==> src/rtl/boa_cache_pkg.sv <==
// rtl/boa_cache_pkg.sv - shared types and geometry helpers for boa_cache
package boa_cache_pkg;

   // Line-transfer engine states
   typedef enum logic [2:0] {
      XF_IDLE,
      XF_WB_RD,
      XF_WB_WR,
      XF_FILL,
      XF_DONE
   } boa_xfer_state_t;

   // Width of the word-in-line index for a given line size in words
   function automatic int boa_lswidth(input int line_size);
      return $clog2(line_size);
   endfunction

   // Byte-address bit where the line address starts (word index + byte-in-word)
   function automatic int boa_agrain(input int line_size);
      return boa_lswidth(line_size) + 2;
   endfunction

endpackage

==> src/rtl/boa_mem_bus.sv <==
// rtl/boa_mem_bus.sv - external memory bus used by boa_cache
interface boa_mem_bus #(
   parameter int alen = 24
);
   logic            re;
   logic [3:0]      we;
   logic [alen-1:2] addr;
   logic [31:0]     wdata;
   logic [31:0]     rdata;
   logic            ready;

   modport CPU (output re, we, addr, wdata, input rdata, ready);
   modport MEM (input re, we, addr, wdata, output rdata, ready);
endinterface

==> src/rtl/boa_cache_line_xfer.sv <==
// rtl/boa_cache_line_xfer.sv - write-back / refill line transfer engine for boa_cache
module boa_cache_line_xfer
   import boa_cache_pkg::*;
#(
   parameter int alen      = 24,
   parameter int line_size = 16
) (
   input  logic                                        clk,
   input  logic                                        rst,
   input  logic                                        cmd_valid,
   output logic                                        cmd_ready,
   input  logic                                        cmd_wb,
   input  logic [alen-boa_agrain(line_size)-1:0]       cmd_wb_addr,
   input  logic                                        cmd_fill,
   input  logic [alen-boa_agrain(line_size)-1:0]       cmd_fill_addr,
   output logic                                        done,
   output logic [boa_lswidth(line_size)-1:0]           ram_raddr,
   input  logic [31:0]                                 ram_rdata,
   output logic                                        ram_we,
   output logic [boa_lswidth(line_size)-1:0]           ram_waddr,
   output logic [31:0]                                 ram_wdata,
   boa_mem_bus.CPU                                     xm_bus
);

   localparam int lswidth = boa_lswidth(line_size);
   localparam int agrain  = boa_agrain(line_size);
   localparam logic [lswidth-1:0] last_idx = lswidth'(line_size - 1);

   boa_xfer_state_t           state;
   logic [lswidth-1:0]        idx;
   logic                      fill_q;
   logic [alen-agrain-1:0]    wb_addr_q;
   logic [alen-agrain-1:0]    fill_addr_q;
   logic                      at_last;

   assign at_last = (idx == last_idx);

   // Sequencer: command latch, per-word stepping and word index counter
   always_ff @(posedge clk or negedge rst) begin
      if (!rst) begin
         state       <= XF_IDLE;
         idx         <= '0;
         fill_q      <= 1'b0;
         wb_addr_q   <= '0;
         fill_addr_q <= '0;
      end else begin
         case (state)
            XF_IDLE: begin
               if (cmd_valid) begin
                  fill_q      <= cmd_fill;
                  wb_addr_q   <= cmd_wb_addr;
                  fill_addr_q <= cmd_fill_addr;
                  idx         <= '0;
                  if (cmd_wb)
                     state <= XF_WB_RD;
                  else if (cmd_fill)
                     state <= XF_FILL;
                  else
                     state <= XF_DONE;
               end
            end
            XF_WB_RD: begin
               // RAM read of word idx is in flight; its data is valid next cycle
               state <= XF_WB_WR;
            end
            XF_WB_WR: begin
               if (xm_bus.ready) begin
                  if (at_last) begin
                     idx   <= '0;
                     state <= fill_q ? XF_FILL : XF_DONE;
                  end else begin
                     idx   <= idx + lswidth'(1);
                     state <= XF_WB_RD;
                  end
               end
            end
            XF_FILL: begin
               if (xm_bus.ready) begin
                  if (at_last) begin
                     idx   <= '0;
                     state <= XF_DONE;
                  end else begin
                     idx   <= idx + lswidth'(1);
                  end
               end
            end
            XF_DONE: begin
               state <= XF_IDLE;
            end
            default: begin
               state <= XF_IDLE;
            end
         endcase
      end
   end

   // Handshake and status outputs follow the state directly so reset clears them at once
   assign cmd_ready = (state == XF_IDLE);
   assign done      = (state == XF_DONE);

   // RAM read index stays on idx through WB_WR so the bus write data holds during wait states
   assign ram_raddr = idx;

   // Refill words go straight from the bus into the RAM on the accepting edge
   assign ram_we    = (state == XF_FILL) && xm_bus.ready;
   assign ram_waddr = idx;
   assign ram_wdata = xm_bus.rdata;

   // Bus request: write during WB_WR, read during FILL, never both
   assign xm_bus.re    = (state == XF_FILL);
   assign xm_bus.we    = (state == XF_WB_WR) ? 4'hF : 4'h0;
   assign xm_bus.wdata = ram_rdata;

   // Word address is the latched line address with idx as the low bits, so it never leaves the line
   always_comb begin
      xm_bus.addr = '0;
      if (state == XF_WB_WR)
         xm_bus.addr = {wb_addr_q, idx};
      else if (state == XF_FILL)
         xm_bus.addr = {fill_addr_q, idx};
   end

endmodule
==> src/flat_wrapper.sv <==
// flat-port wrapper written by rule: the top's interface ports become plain ports
module boa_cache_line_xfer_flat import boa_cache_pkg::*;
#(
   parameter int alen      = 24,
   parameter int line_size = 16
)
  (clk, rst, cmd_valid, cmd_ready, cmd_wb, cmd_wb_addr, cmd_fill, cmd_fill_addr, done, ram_raddr, ram_rdata, ram_we, ram_waddr, ram_wdata, xm_bus_re, xm_bus_we, xm_bus_addr, xm_bus_wdata, xm_bus_rdata, xm_bus_ready);
  boa_mem_bus #(.alen(alen)) xm_bus_i ();
  input  logic clk;
  input  logic rst;
  input  logic cmd_valid;
  output logic cmd_ready;
  input  logic cmd_wb;
  input  logic [alen-boa_agrain(line_size)-1:0] cmd_wb_addr;
  input  logic cmd_fill;
  input  logic [alen-boa_agrain(line_size)-1:0] cmd_fill_addr;
  output logic done;
  output logic [boa_lswidth(line_size)-1:0] ram_raddr;
  input  logic [31:0] ram_rdata;
  output logic ram_we;
  output logic [boa_lswidth(line_size)-1:0] ram_waddr;
  output logic [31:0] ram_wdata;
  output wire logic [$bits(xm_bus_i.re)-1:0] xm_bus_re;
  output wire logic [$bits(xm_bus_i.we)-1:0] xm_bus_we;
  output wire logic [$bits(xm_bus_i.addr)-1:0] xm_bus_addr;
  output wire logic [$bits(xm_bus_i.wdata)-1:0] xm_bus_wdata;
  input wire logic [$bits(xm_bus_i.rdata)-1:0] xm_bus_rdata;
  input wire logic [$bits(xm_bus_i.ready)-1:0] xm_bus_ready;
  assign xm_bus_re = xm_bus_i.re;
  assign xm_bus_we = xm_bus_i.we;
  assign xm_bus_addr = xm_bus_i.addr;
  assign xm_bus_wdata = xm_bus_i.wdata;
  assign xm_bus_i.rdata = xm_bus_rdata;
  assign xm_bus_i.ready = xm_bus_ready;
  boa_cache_line_xfer #(.alen(alen), .line_size(line_size)) u_core (.clk(clk), .rst(rst), .cmd_valid(cmd_valid), .cmd_ready(cmd_ready), .cmd_wb(cmd_wb), .cmd_wb_addr(cmd_wb_addr), .cmd_fill(cmd_fill), .cmd_fill_addr(cmd_fill_addr), .done(done), .ram_raddr(ram_raddr), .ram_rdata(ram_rdata), .ram_we(ram_we), .ram_waddr(ram_waddr), .ram_wdata(ram_wdata), .xm_bus(xm_bus_i));
endmodule
==> config.mk <==
export PLATFORM = asap7
export DESIGN_NAME = boa_cache_line_xfer_flat
export DESIGN_NICKNAME = d
export VERILOG_FILES = /design/src/rtl/boa_cache_pkg.sv /design/src/rtl/boa_mem_bus.sv /design/src/rtl/boa_cache_line_xfer.sv /design/src/flat_wrapper.sv
export SDC_FILE = /design/constraint.sdc
export NUM_CORES = 1
export LEC_CHECK = 0
export BUFFER_PORTS_ARGS = -buffer_cell BUFx2_ASAP7_75t_R
export CAP_MARGIN = 20
export CORE_AREA = 1 1 10.2 10.4
export CORNER = TC
export CTS_BUF_LIST = BUFx16f_ASAP7_75t_R
export CTS_CLUSTER_SIZE = 28
export DETAILED_ROUTE_END_ITERATION = 10
export DIE_AREA = 0 0 11.2 11.4
export HOLD_SLACK_MARGIN = 3.0
export MAX_ROUTING_LAYER = M5
export PLACE_DENSITY_LB_ADDON = 0.08
export SLEW_MARGIN = 20
export SYNTH_ARGS = -nofsm -noshare
export SYNTH_HDL_FRONTEND = slang
export SYNTH_SLANG_ARGS = --single-unit
==> constraint.sdc <==
# times in ps, capacitances in fF
create_clock -name clk -period 520 [get_ports clk]
set_clock_uncertainty 5 [all_clocks]
set_input_delay 26 -clock clk [delete_from_list [all_inputs] [get_ports clk]]
set_output_delay 26 -clock clk [all_outputs]
set_load 1 [all_outputs]
# ---- Yosys cells after proc, flatten, opt, wreduce, memory -nomap -nowiden
# Cells that the tools add are included.
# W data, S select, Z words.
dict set report op_classes {
  magnitude_cmp 0
  n_mux 16
  n_eq_ne 10
  n_reduce_logical 7
  bitwise 0
  div_mod_pow 0
  shifts 0
  n_addsub 1
  mul 0
}
# cell n
set ops {}
lappend ops {{$mux W22} 2}
lappend ops {{$mux W3} 8}
lappend ops {{$mux W4} 4}
lappend ops {{$pmux W3 S4} 1}
lappend ops {{$pmux W4 S2} 1}
lappend ops {{$eq A3 B2 Y1 const B} 2}
lappend ops {{$ne A2 B1 Y1 const B} 3}
lappend ops {{$add A4 B1 Y4 const B} 1}
lappend ops {{$eq A4 B4 Y1 const B} 1}
lappend ops {{$ne A2 B2 Y1 const B} 2}
lappend ops {{$reduce_and A4 Y1} 1}
lappend ops {{$eq A3 B1 Y1 const B} 1}
lappend ops {{$eq A3 B3 Y1 const B} 1}
lappend ops {{$logic_not A3 Y1} 1}
lappend ops {{$reduce_and A3 Y1} 1}
lappend ops {{$reduce_and A2 Y1} 1}
lappend ops {{$reduce_bool A2 Y1} 1}
lappend ops {{$reduce_or A2 Y1} 1}
lappend ops {{$logic_and A1 B1 Y1} 1}
dict set report totals {
  register_bits 44
  latchBits 0
  rom_bits 0
  ram_bits 0
  in_bits 106
  elab_cells 39
  mem_count 0
}

# ---- Depth between registers and ports, before layout
# Gate-level depths: netlist of the first run.
dict set report logic_depth {
  word_depth 4
  ltp_mapped 7
  mapped_depth_nobuf 4
}

# ---- Worst setup path after synthesis of the first run
# Ideal clock, no wire load.
dict set report synth_timing {
  kind {reg2out}
  from {reg u_core.state[1]}
  to {out xm_bus_addr[11]}
  t_required_ps 489.0
  path_stages_with_launch 6
  slack_ps 285.5
  arrival_ps 203.5
  n_path_buf 2
  cell_sequence {DFFASRHQNx1 > INVx1 > BUFx3 > AND2x2 > BUFx2 > OA211x2}
}
dict set report synth_via {
  elab_chain_cells 3
  word_cells_on_any_way 4
}
# item line
set synth_lines {}
lappend synth_lines {{start, declared} boa_cache_line_xfer.sv:29} ;# boa_xfer_state_t state;
lappend synth_lines {{start signal, assigned} boa_cache_line_xfer.sv:70} ;# state <= fill_q ? XF_FILL : XF_DONE;
lappend synth_lines {{$eq A3 B2 Y1} boa_cache_line_xfer.sv:119} ;# else if (state == XF_FILL)
lappend synth_lines {{$mux W22} boa_cache_line_xfer.sv:119}
lappend synth_lines {{$mux W22 (*)} boa_cache_line_xfer.sv:117} ;# if (state == XF_WB_WR)
lappend synth_lines {{end, declared} flat_wrapper.sv:25} ;# output wire logic [$bits(xm_bus_i.addr)-1:0] xm_bus_addr;
# Every way passes the cells marked *; elsewhere a longest branch is shown, timed or not.

# ---- Worst setup path in the final report of the first run
dict set report layout_timing {
  from {reg u_core.state[2]}
  to {reg u_core.wb_addr_q[13]}
}
dict set report layout_via {
  elab_chain_cells 2
}
# item line
set layout_lines {}
lappend layout_lines {{$logic_not A3 Y1} boa_cache_line_xfer.sv:47} ;# case (state)
lappend layout_lines {{$reduce_and A2 Y1 (no line)} -}
lappend layout_lines {{end signal, assigned} boa_cache_line_xfer.sv:51} ;# wb_addr_q <= cmd_wb_addr;
lappend layout_lines {{end, declared} boa_cache_line_xfer.sv:32} ;# logic [alen-agrain-1:0] wb_addr_q;
# Every way passes these cells.
# A chain may end at the register's enable or synchronous reset.

==> impl_metrics.ini, run 1 <==
[final_layout]
n_antenna_cell = 0
final_area_um2 = 44.75
instances_no_fill = 435
area_delta_synth_final_pct = 13.04
drive_above_1_share_pct = 35.97
fin_nets = 472

[worst_setup_path]
cp_max_fo = 38
critPathKind = reg2reg
regToRegStartpoint = u_core.state[2]$_DFFE_PN0P_
cp-endpoint = u_core.wb_addr_q[13]$_DFFE_PN0P_
crit_path_top_delay_cell = DFFASRHQNx1
path_cells = AND3x1 > BUFx3 > AND2x4 > NOR2x1 > AO21x2
rr_endpoint = u_core.wb_addr_q[13]$_DFFE_PN0P_
cp-end-kind = flop
cp-start-kind = flop
worstPathArrival_ps = 387
reg2reg_slack_ps = 160
max_stage_delay_ps = 95
worstSetupStartpoint = u_core.state[2]$_DFFE_PN0P_
cp.required_ps = 548
r2r_cells = 5

[logic_synthesis]
yosysSeqAreaShare_pct = 42.14
yosys.area.top_type = DFFASRHQNx1
synthesis.area_um2 = 39.59
synth_seq_cells = 44
yosysUniqueCellTypes = 25
synth_area_per_cell_um2 = 0.1253
synth_area_leaders = DFFASRHQNx1 (42%), BUFx2 (15%), AO21x1 (7.7%), AND3x1 (7.1%), OA211x2 (5.3%)
synthCells = 316
yosys_warnings = 1
netlist.area_leader.share_pct = 42.14

[timing]
fin_tns_setup_ps = 0
finalCritPeriodShare_pct = 69.15
slew_headroom_pct = 38.93
worst_pin_slew_ps = 195.4
fmax_ghz = 2.781
finalSetupViolCount = 0
rsz0062_at_grt = false
fin_ws_ps = 160.4
finalHoldViolCount = 0
finalMaxSlewViolations = 0
post-route-min-period_ps = 359.6

[grt]
track_usage_pct = 10.23
grt_pass1_vias = 2658
grt_max_degree = 45
use_m2_pct = 17.97
grtUsagem3_pct = 14.33
grt_use_m4_pct = 2.572
grt_first_pass_wirelength_um = 1310
overflow = 0
grt.busiest_layer = M2

[clock_tree]
cts_root_buffer = BUFx16f
insertion_delay_ps = 40
clockBufferDepth = 2
cts_tree = built
cts_setup_buffers = 0
tritoncts.num_buffers = 5
htreeDepth = 2
clock-sinks = 44
clkTransAtPathRegs_ps = 11

[floorplan]
core-area_um2 = 83.78
die_w_um = 11.20
ios = 208
num_rows = 34
dieArea_um2 = 127.7
start_util_pct = 47.25
die_h_um = 11.40

[route]
vias = 2829
postRouteAntennaNets = 0
drc_errors = 0
routed_wl_um = 805
drt_first_iter_violations = 63
first_pass_iters = 2
viasPerCell = 6.503
wl_per_cell_um = 1.851

[place]
pre_cts_ws_ps = 173.6
io_buffers = 79
gp_congestion = 0.5632
placed_area_um2 = 42.38
dpl.hpwl_um = 600.4
place_inst = 419

[power]
total_power_uw = 594.7
max-vdd-ir-drop_mv = 3.065
p_leak_uw = 0.03020
powerDensity_nw_per_um2 = 13290

[worst_hold_path]
hold_class = in2reg

[flow_run]
drv_cap = 0

[run_status]
status = finished clean
[area by class of cell]
type / count / area [µm²]
clock buffer: 5 / 1.604
clock inverter: 3 / 0.1750
fill: 479 / 39.03
inverter: 29 / 1.268
multi-input combinational: 153 / 14.59
sequential: 44 / 16.68
tap: 68 / 1.983
tie: 44 / 1.925
timing repair buffer: 89 / 6.517
[synthesized netlist by cell type]
master,n
BUFx2,82
DFFASRHQNx1,44
AO21x1,35
AND3x1,32
INVx1,29
NAND2x1,21
NOR2x1,19
OA211x2,18
AO21x2,10
BUFx3,4
AND2x2,2
AND4x1,2
AO32x1,2
BUFx12f,2
OAI22x1,2
OR2x2,2
OR3x1,2
AND2x4,1
AND5x1,1
AOI211x1,1
BUFx6f,1
OA21x2,1
OA31x2,1
OR4x1,1
TIEHIx1,1
[worst min path at each step]
| stage | start | endpoint | slack, ps | depth (start not counted) |
|---|---|---|---|---|
| after floorplan | rst | u_core.fill_addr_q[0]$_DFFE_PN0P_ | -0.2 | 0 |
| after CTS | cmd_wb_addr[10] | u_core.wb_addr_q[10]$_DFFE_PN0P_ | 4 | 2 |
| final | cmd_wb_addr[6] | u_core.wb_addr_q[6]$_DFFE_PN0P_ | 5 | 2 |
| after global placement | cmd_wb_addr[2] | u_core.wb_addr_q[2]$_DFFE_PN0P_ | 46 | 2 |
| after detailed placement | cmd_wb_addr[16] | u_core.wb_addr_q[16]$_DFFE_PN0P_ | 46 | 2 |
| after global routing | cmd_wb_addr[6] | u_core.wb_addr_q[6]$_DFFE_PN0P_ | 4 | 2 |
[registers in the layout, indices dropped and copies added, names as in the netlist]
name,cells
u_core.fill_addr_q,18
u_core.wb_addr_q,18
u_core.ram_raddr,4
u_core.state,3
u_core.fill_q,1
[cell usage in the layout, fill, tap and decap left out, drive strengths merged]
| cell type | count |
|---|---|
| BUF | 94 |
| AO21 | 45 |
| DFFASRHQN | 44 |
| TIEHI | 44 |
| AND3 | 32 |
| INV | 32 |
| NAND2 | 21 |
| NOR2 | 19 |
| OA211 | 18 |
| AND2 | 3 |
| OAI22 | 2 |
| OR3 | 2 |
| AO32 | 2 |
| OR2 | 2 |
| AND4 | 2 |
| OR4 | 1 |
| AND5 | 1 |
| OA31 | 1 |
| OA21 | 1 |
| AOI211 | 1 |
[cells by family after synthesis]
logic type,count (synthesis),synth area share [%]
simple gates,83,18.67
compound gates,70,18.20
other cells,1,0.1105
flops,44,42.14
buf+inv,118,20.88
[metrics by stage]
stage	hold WS (ps)	util (%)
5_1_grt	3.712	53.41
4_1_cts	4.091	53.41
3_5_place_dp	45.89	50.59
6_report	5.155	53.41
2_1_floorplan	-0.1627	-
3_3_place_gp	45.63	50.59
[timing repair]
| action | CTS | global route |
|---|---|---|
| resized for setup | 0 | 0 |
| hold buffers | 8 | 0 |
| endpoints found under the hold margin | 8 | 0 |
[layer usage]
metal | wire, µm | vias to the layer above
M1 | - | 1023
M2 | 302 | 1466
M3 | 360 | 171
M4 | 79 | 169
M5 | 64 | 0
M6 | 0 | 0
M7 | 0 | -
[worst max-delay path: cells and delay by family, from the launching register on]
family | cells | cell delay (ps)
buffers and inverters | 1 | 49
AOI/OAI and AO/OA | 1 | 28
DFF | 1 | 95
and+or+nand+nor | 3 | 156
[where the power goes]
part	internal [µW]	leakage (µW)	switching (µW)
combinational	150	0.0201	140
sequential	165	0.00743	32.6
clock	67.8	0.00271	39.2
total	383	0.0302	212
No activity file was read; power rests on OpenSTA's default activity.
==> run 2: changes to the inputs <==
CORE_AREA = 1 1 11.1 11.3   (was 1 1 10.2 10.4)
DIE_AREA = 0 0 12.1 12.3   (was 0 0 11.2 11.4)
clock period = 290 ps   (was 520 ps; I/O delays follow)
==> run 2 against run 1 <==
  * Worst hold slack lost 3.1 ps
  * Sequential share of layout area fell by 1.7 points
  * Final area increased by 4.9%
  * Core utilization shrank 6.6 points
  * Sequential power rose by 78%
  * Final cell count up 6.7%
  * Critical path type is now reg2out
  * Register-to-register slack worse by 140 ps
  * Wire length up 4.8%
  * Via count up 3.3%
  * Combinational power is 89% higher
  * Largest power group unchanged
  * Die area grew 17%
==> impl_metrics.ini, run 2 (synthesis results as in run 1) <==
[clock_tree]
htreeDepth = 2
clockBufferDepth = 2
clkTransAtPathRegs_ps = 12
tritoncts.num_buffers = 5
cts_root_buffer = BUFx16f
clock-sinks = 44
cts_tree = built
insertion_delay_ps = 40

[route]
postRouteAntennaNets = 0
first_pass_iters = 4
viasPerCell = 6.297
drc_errors = 0
drt_first_iter_violations = 90
routed_wl_um = 844
vias = 2922
wl_per_cell_um = 1.819

[worst_setup_path]
crit_path_top_delay_cell = DFFASRHQNx1
reg2reg_slack_ps = 20
worstSetupStartpoint = u_core.state[0]$_DFFE_PN0P_
cp-end-kind = primary output
cp.required_ps = 271
r2r_cells = 4
max_stage_delay_ps = 71
regToRegStartpoint = u_core.state[1]$_DFFE_PN0P_
critPathKind = reg2out
cp_max_fo = 20
cp-start-kind = flop
cp-endpoint = xm_bus_addr[21]
worstPathArrival_ps = 258
rr_endpoint = u_core.ram_raddr[1]$_DFFE_PN0P_
path_cells = BUFx10 > INVx1 > BUFx3 > NAND2x1 > OA211x2 > BUFx2

[flow_run]
drv_cap = 0

[grt]
track_usage_pct = 8.847
grt_first_pass_wirelength_um = 1305
grt_max_degree = 45
overflow = 0
grt_pass1_vias = 2601

[timing]
post-route-min-period_ps = 277.1
slew_headroom_pct = 37.98
finalSetupViolCount = 0
fmax_ghz = 3.608
finalHoldViolCount = 0
finalMaxSlewViolations = 0
rsz0062_at_grt = false
worst_pin_slew_ps = 198.5
fin_tns_setup_ps = 0
finalCritPeriodShare_pct = 95.56

[power]
powerDensity_nw_per_um2 = 23300
max-vdd-ir-drop_mv = 5.940
p_leak_uw = 0.03265
total_power_uw = 1094

[final_layout]
area_delta_synth_final_pct = 18.60
fin_nets = 495
final_cell_mix = BUFx2 (104), DFFASRHQNx1 (44), TIEHIx1 (44)
n_antenna_cell = 0
final_common_cell = BUFx2
drive_above_1_share_pct = 39.74

[floorplan]
dieArea_um2 = 148.8
ios = 208
die_w_um = 12.10
start_util_pct = 39.45
die_h_um = 12.30
num_rows = 37
core-area_um2 = 100.3

[worst_hold_path]
hold_class = in2async

[place]
io_buffers = 79
gp_congestion = 0.5503
dpl.hpwl_um = 608.8

[run_status]
status = finished clean
## run 2: repair_timing
action                     CTS  global route
setup endpoints to repair   18            18
hold endpoints to repair    23             2
setup buffers                0             0
gates resized for setup      1             3
hold buffers                23             2
cloned                       0             1
## run 2: worst min path at each step
stage                                              end  slack [ps]
floorplan            u_core.fill_addr_q[0]$_DFFE_PN0P_         -12
global placement                         ram_wdata[13]          24
detailed placement                       ram_wdata[13]          24
CTS                 u_core.fill_addr_q[11]$_DFFE_PN0P_           3
global route        u_core.fill_addr_q[10]$_DFFE_PN0P_           3
finish                u_core.wb_addr_q[12]$_DFFE_PN0P_           2
## run 2: cell type report
type                       count  area [µm²]
tap                           74       2.158
timing repair buffer         112       8.471
inverter                      29       1.283
multi-input combinational    153       14.65
clock inverter                 3      0.1750
sequential                    44       16.68
tie                           44       1.925
clock buffer                   5       1.604
fill                         604       53.39
## run 2: worst max-delay path: cells and delay by family (launching register included)
family	cells	cell delay (ps)
buffers and inverters	4	99
DFF	1	71
AOI/OAI and AO/OA	1	37
and+or+nand+nor	1	9
## run 2: metrics by stage
| stage | worst slack, ps | instance area (µm²) | util, % | std cells | hold WS (ps) |
|---|---|---|---|---|---|
| 3_5_place_dp | 27.58 | 43.11 | 42.97 | 430 | 24.02 |
| 5_1_grt | 1.735 | 46.95 | 46.79 | 464 | 3.194 |
| 2_1_floorplan | 56.52 | 41.47 | - | 359 | -11.66 |
| 4_1_cts | 5.088 | 46.58 | 46.43 | 461 | 3.041 |
| 6_report | 12.87 | 46.95 | 46.79 | 464 | 2.075 |
| 3_3_place_gp | 27.77 | 43.11 | 42.97 | 430 | 24.02 |
## run 2: per-layer routing
layer | global-route usage [%] | share of wire, % | routed length [µm]
M2 | 15.69 | 41 | 348
M3 | 12.32 | 43 | 366
M6 | - | 0 | 0
M7 | - | 0 | 0
M5 | 3.382 | 7.2 | 61
M4 | 2.154 | 7.9 | 67
## run 2: power breakdown
part / leakage (µW) / total, µW / internal [µW] / switching [µW]
sequential: 0.00743 / 352 / 296 / 55.7
clock: 0.00271 / 193 / 122 / 71.1
combinational: 0.0225 / 549 / 288 / 261
total: 0.0327 / 1090 / 706 / 388
==> run 3: changes to the inputs <==
PLACE_DENSITY = 0.9   (was default)
PLACE_DENSITY_LB_ADDON = default   (was 0.08)
==> run 3 against run 2 <==
  * Final area down 0.16%
  * Power shrank 0.65%
  * Via count up 1.9%
  * Worst hold slack improved by 1.2 ps
  * Final cell count increased by 0.22%
  * Largest power group unchanged
  * Non-clock buffer count rose by 1
  * Critical path depth shrank 2
  * Global-route usage is 0.082 points lower
  * Core utilization decreased by 0.073 points
==> impl_metrics.ini, run 3 (synthesis results as in run 1) <==
[timing]
finalHoldViolCount = 0
slew_headroom_pct = 39.28
finalCritPeriodShare_pct = 95.36
finalMaxSlewViolations = 0
fin_tns_setup_ps = 0
fmax_ghz = 3.616
rsz0062_at_grt = false
worst_pin_slew_ps = 194.3
post-route-min-period_ps = 276.6
finalSetupViolCount = 0

[route]
wl_per_cell_um = 1.791
drt_first_iter_violations = 105
viasPerCell = 6.404
routed_wl_um = 833
postRouteAntennaNets = 0
drc_errors = 0
vias = 2978
first_pass_iters = 2

[floorplan]
ios = 208
die_w_um = 12.10
dieArea_um2 = 148.8
start_util_pct = 39.45
num_rows = 37
core-area_um2 = 100.3
die_h_um = 12.30

[power]
powerDensity_nw_per_um2 = 23180
max-vdd-ir-drop_mv = 5.950
p_leak_uw = 0.03243

[final_layout]
n_antenna_cell = 0
final_area_um2 = 46.87
fin_nets = 496
area_delta_synth_final_pct = 18.42
num-fill-cells = 511
final_cell_mix = BUFx2 (108), DFFASRHQNx1 (44), TIEHIx1 (44)
final_common_cell = BUFx2
drive_above_1_share_pct = 39.90

[place]
placed_area_um2 = 42.88
gp_congestion = 0.5676
io_buffers = 79
dpl.hpwl_um = 596.1

[worst_setup_path]
cp_num_buf_inv = 2
regToRegStartpoint = u_core.state[1]$_DFFE_PN0P_
path_cells = INVx2 > AND3x1 > AND2x2 > BUFx2
cp.required_ps = 271
path_delay_family = simple AND/OR/NAND/NOR gates
cp_max_fo = 11
cp-start-kind = flop
crit_path_top_delay_cell = DFFASRHQNx1
rr_endpoint = u_core.wb_addr_q[7]$_DFFE_PN0P_
reg2reg_slack_ps = 25
critPathKind = reg2out
cp-end-kind = primary output
r2r_cells = 4
worstPathArrival_ps = 257
max_stage_delay_ps = 77

[grt]
track_usage_pct = 8.764
grt_use_m4_pct = 2.313
grtUsagem3_pct = 13.21
grt_max_degree = 45
grt.busiest_layer = M2
use_m2_pct = 14.35
grt_first_pass_wirelength_um = 1307
grt_pass1_vias = 2806
overflow = 0

[clock_tree]
cts_setup_buffers = 0
clkTransAtPathRegs_ps = 12
clock-sinks = 44
cts_root_buffer = BUFx16f
clockBufferDepth = 2
htreeDepth = 2
cts_tree = built
insertion_delay_ps = 40
tritoncts.num_buffers = 5

[flow_run]
drv_cap = 0

[worst_hold_path]
hold_class = in2async

[run_status]
status = finished clean
==> run 3: changes by cell type in the layout (fill, tap and decap cells not counted), sizes merged <==
| cell | previous run | this run |
|---|---|---|
| BUF | 117 | 118 |
==> run 3: area by class of cell <==
| class | count | area, µm² | area share (%) |
|---|---|---|---|
| inverters | 29 | 1.283 | 2.737 |
| well taps | 74 | 2.158 | 4.603 |
| tie cells | 44 | 1.925 | 4.106 |
| flip-flops and latches | 44 | 16.68 | 35.58 |
| repair buffers | 113 | 8.398 | 17.92 |
| clock buffers | 5 | 1.604 | 3.421 |
| clock inverters | 3 | 0.1750 | 0.3733 |
| multi-input cells | 153 | 14.65 | 31.26 |
==> run 3: how the worst max path moves through the flow <==
stage | slack [ps] | end | cells after the start | start
2_1_floorplan | 57 | u_core.ram_raddr[3]$_DFFE_PN0P_ | 5 | u_core.state[1]$_DFFE_PN0P_
3_3_place_gp | 36 | u_core.state[1]$_DFFE_PN0P_ | 4 | u_core.state[1]$_DFFE_PN0P_
3_5_place_dp | 28 | u_core.state[1]$_DFFE_PN0P_ | 4 | u_core.state[1]$_DFFE_PN0P_
4_1_cts | 4 | xm_bus_addr[11] | 4 | u_core.state[1]$_DFFE_PN0P_
5_1_grt | 3 | xm_bus_addr[14] | 4 | u_core.state[0]$_DFFE_PN0P_
6_report | 13 | ram_we | 4 | u_core.state[1]$_DFFE_PN0P_
==> run 3: timing repair <==
action / in CTS / in global routing
endpoints found under the setup margin: 18 / 18
resized for setup: 1 / 3
gates cloned: 0 / 0
hold endpoints to repair: 25 / 4
hold buffers: 25 / 4
==> run 3: per-stage QoR <==
step	utilization [%]	hold slack (ps)	total power (µW)	setup slack [ps]	instances
floorplan	-	-11.66	788.1	56.52	359
global placement	42.73	24.02	875.2	36.04	428
detailed placement	42.73	24.02	883.6	27.94	428
CTS	46.34	3.023	1085	4.353	461
global route	46.72	3.316	1126	2.697	465
finish	46.72	3.265	1087	13.44	465
==> run 3: power by group <==
part / internal [µW] / leakage [µW] / total (µW) / switching (µW)
combinational: 279 / 0.0223 / 541 / 261
sequential: 296 / 0.00743 / 353 / 57.0
clock: 122 / 0.00271 / 193 / 71.2
total: 697 / 0.0324 / 1090 / 390
==> run 3: metal layers <==
layer  wire length [µm]  part of all wire, %  vias up
M1                    -                    -     1071
M2                  299                   36     1533
M3                  386                   46      194
M4                   79                  9.5      180
M5                   67                  8.0        0
M6                    0                    0        0
M7                    0                    0        -
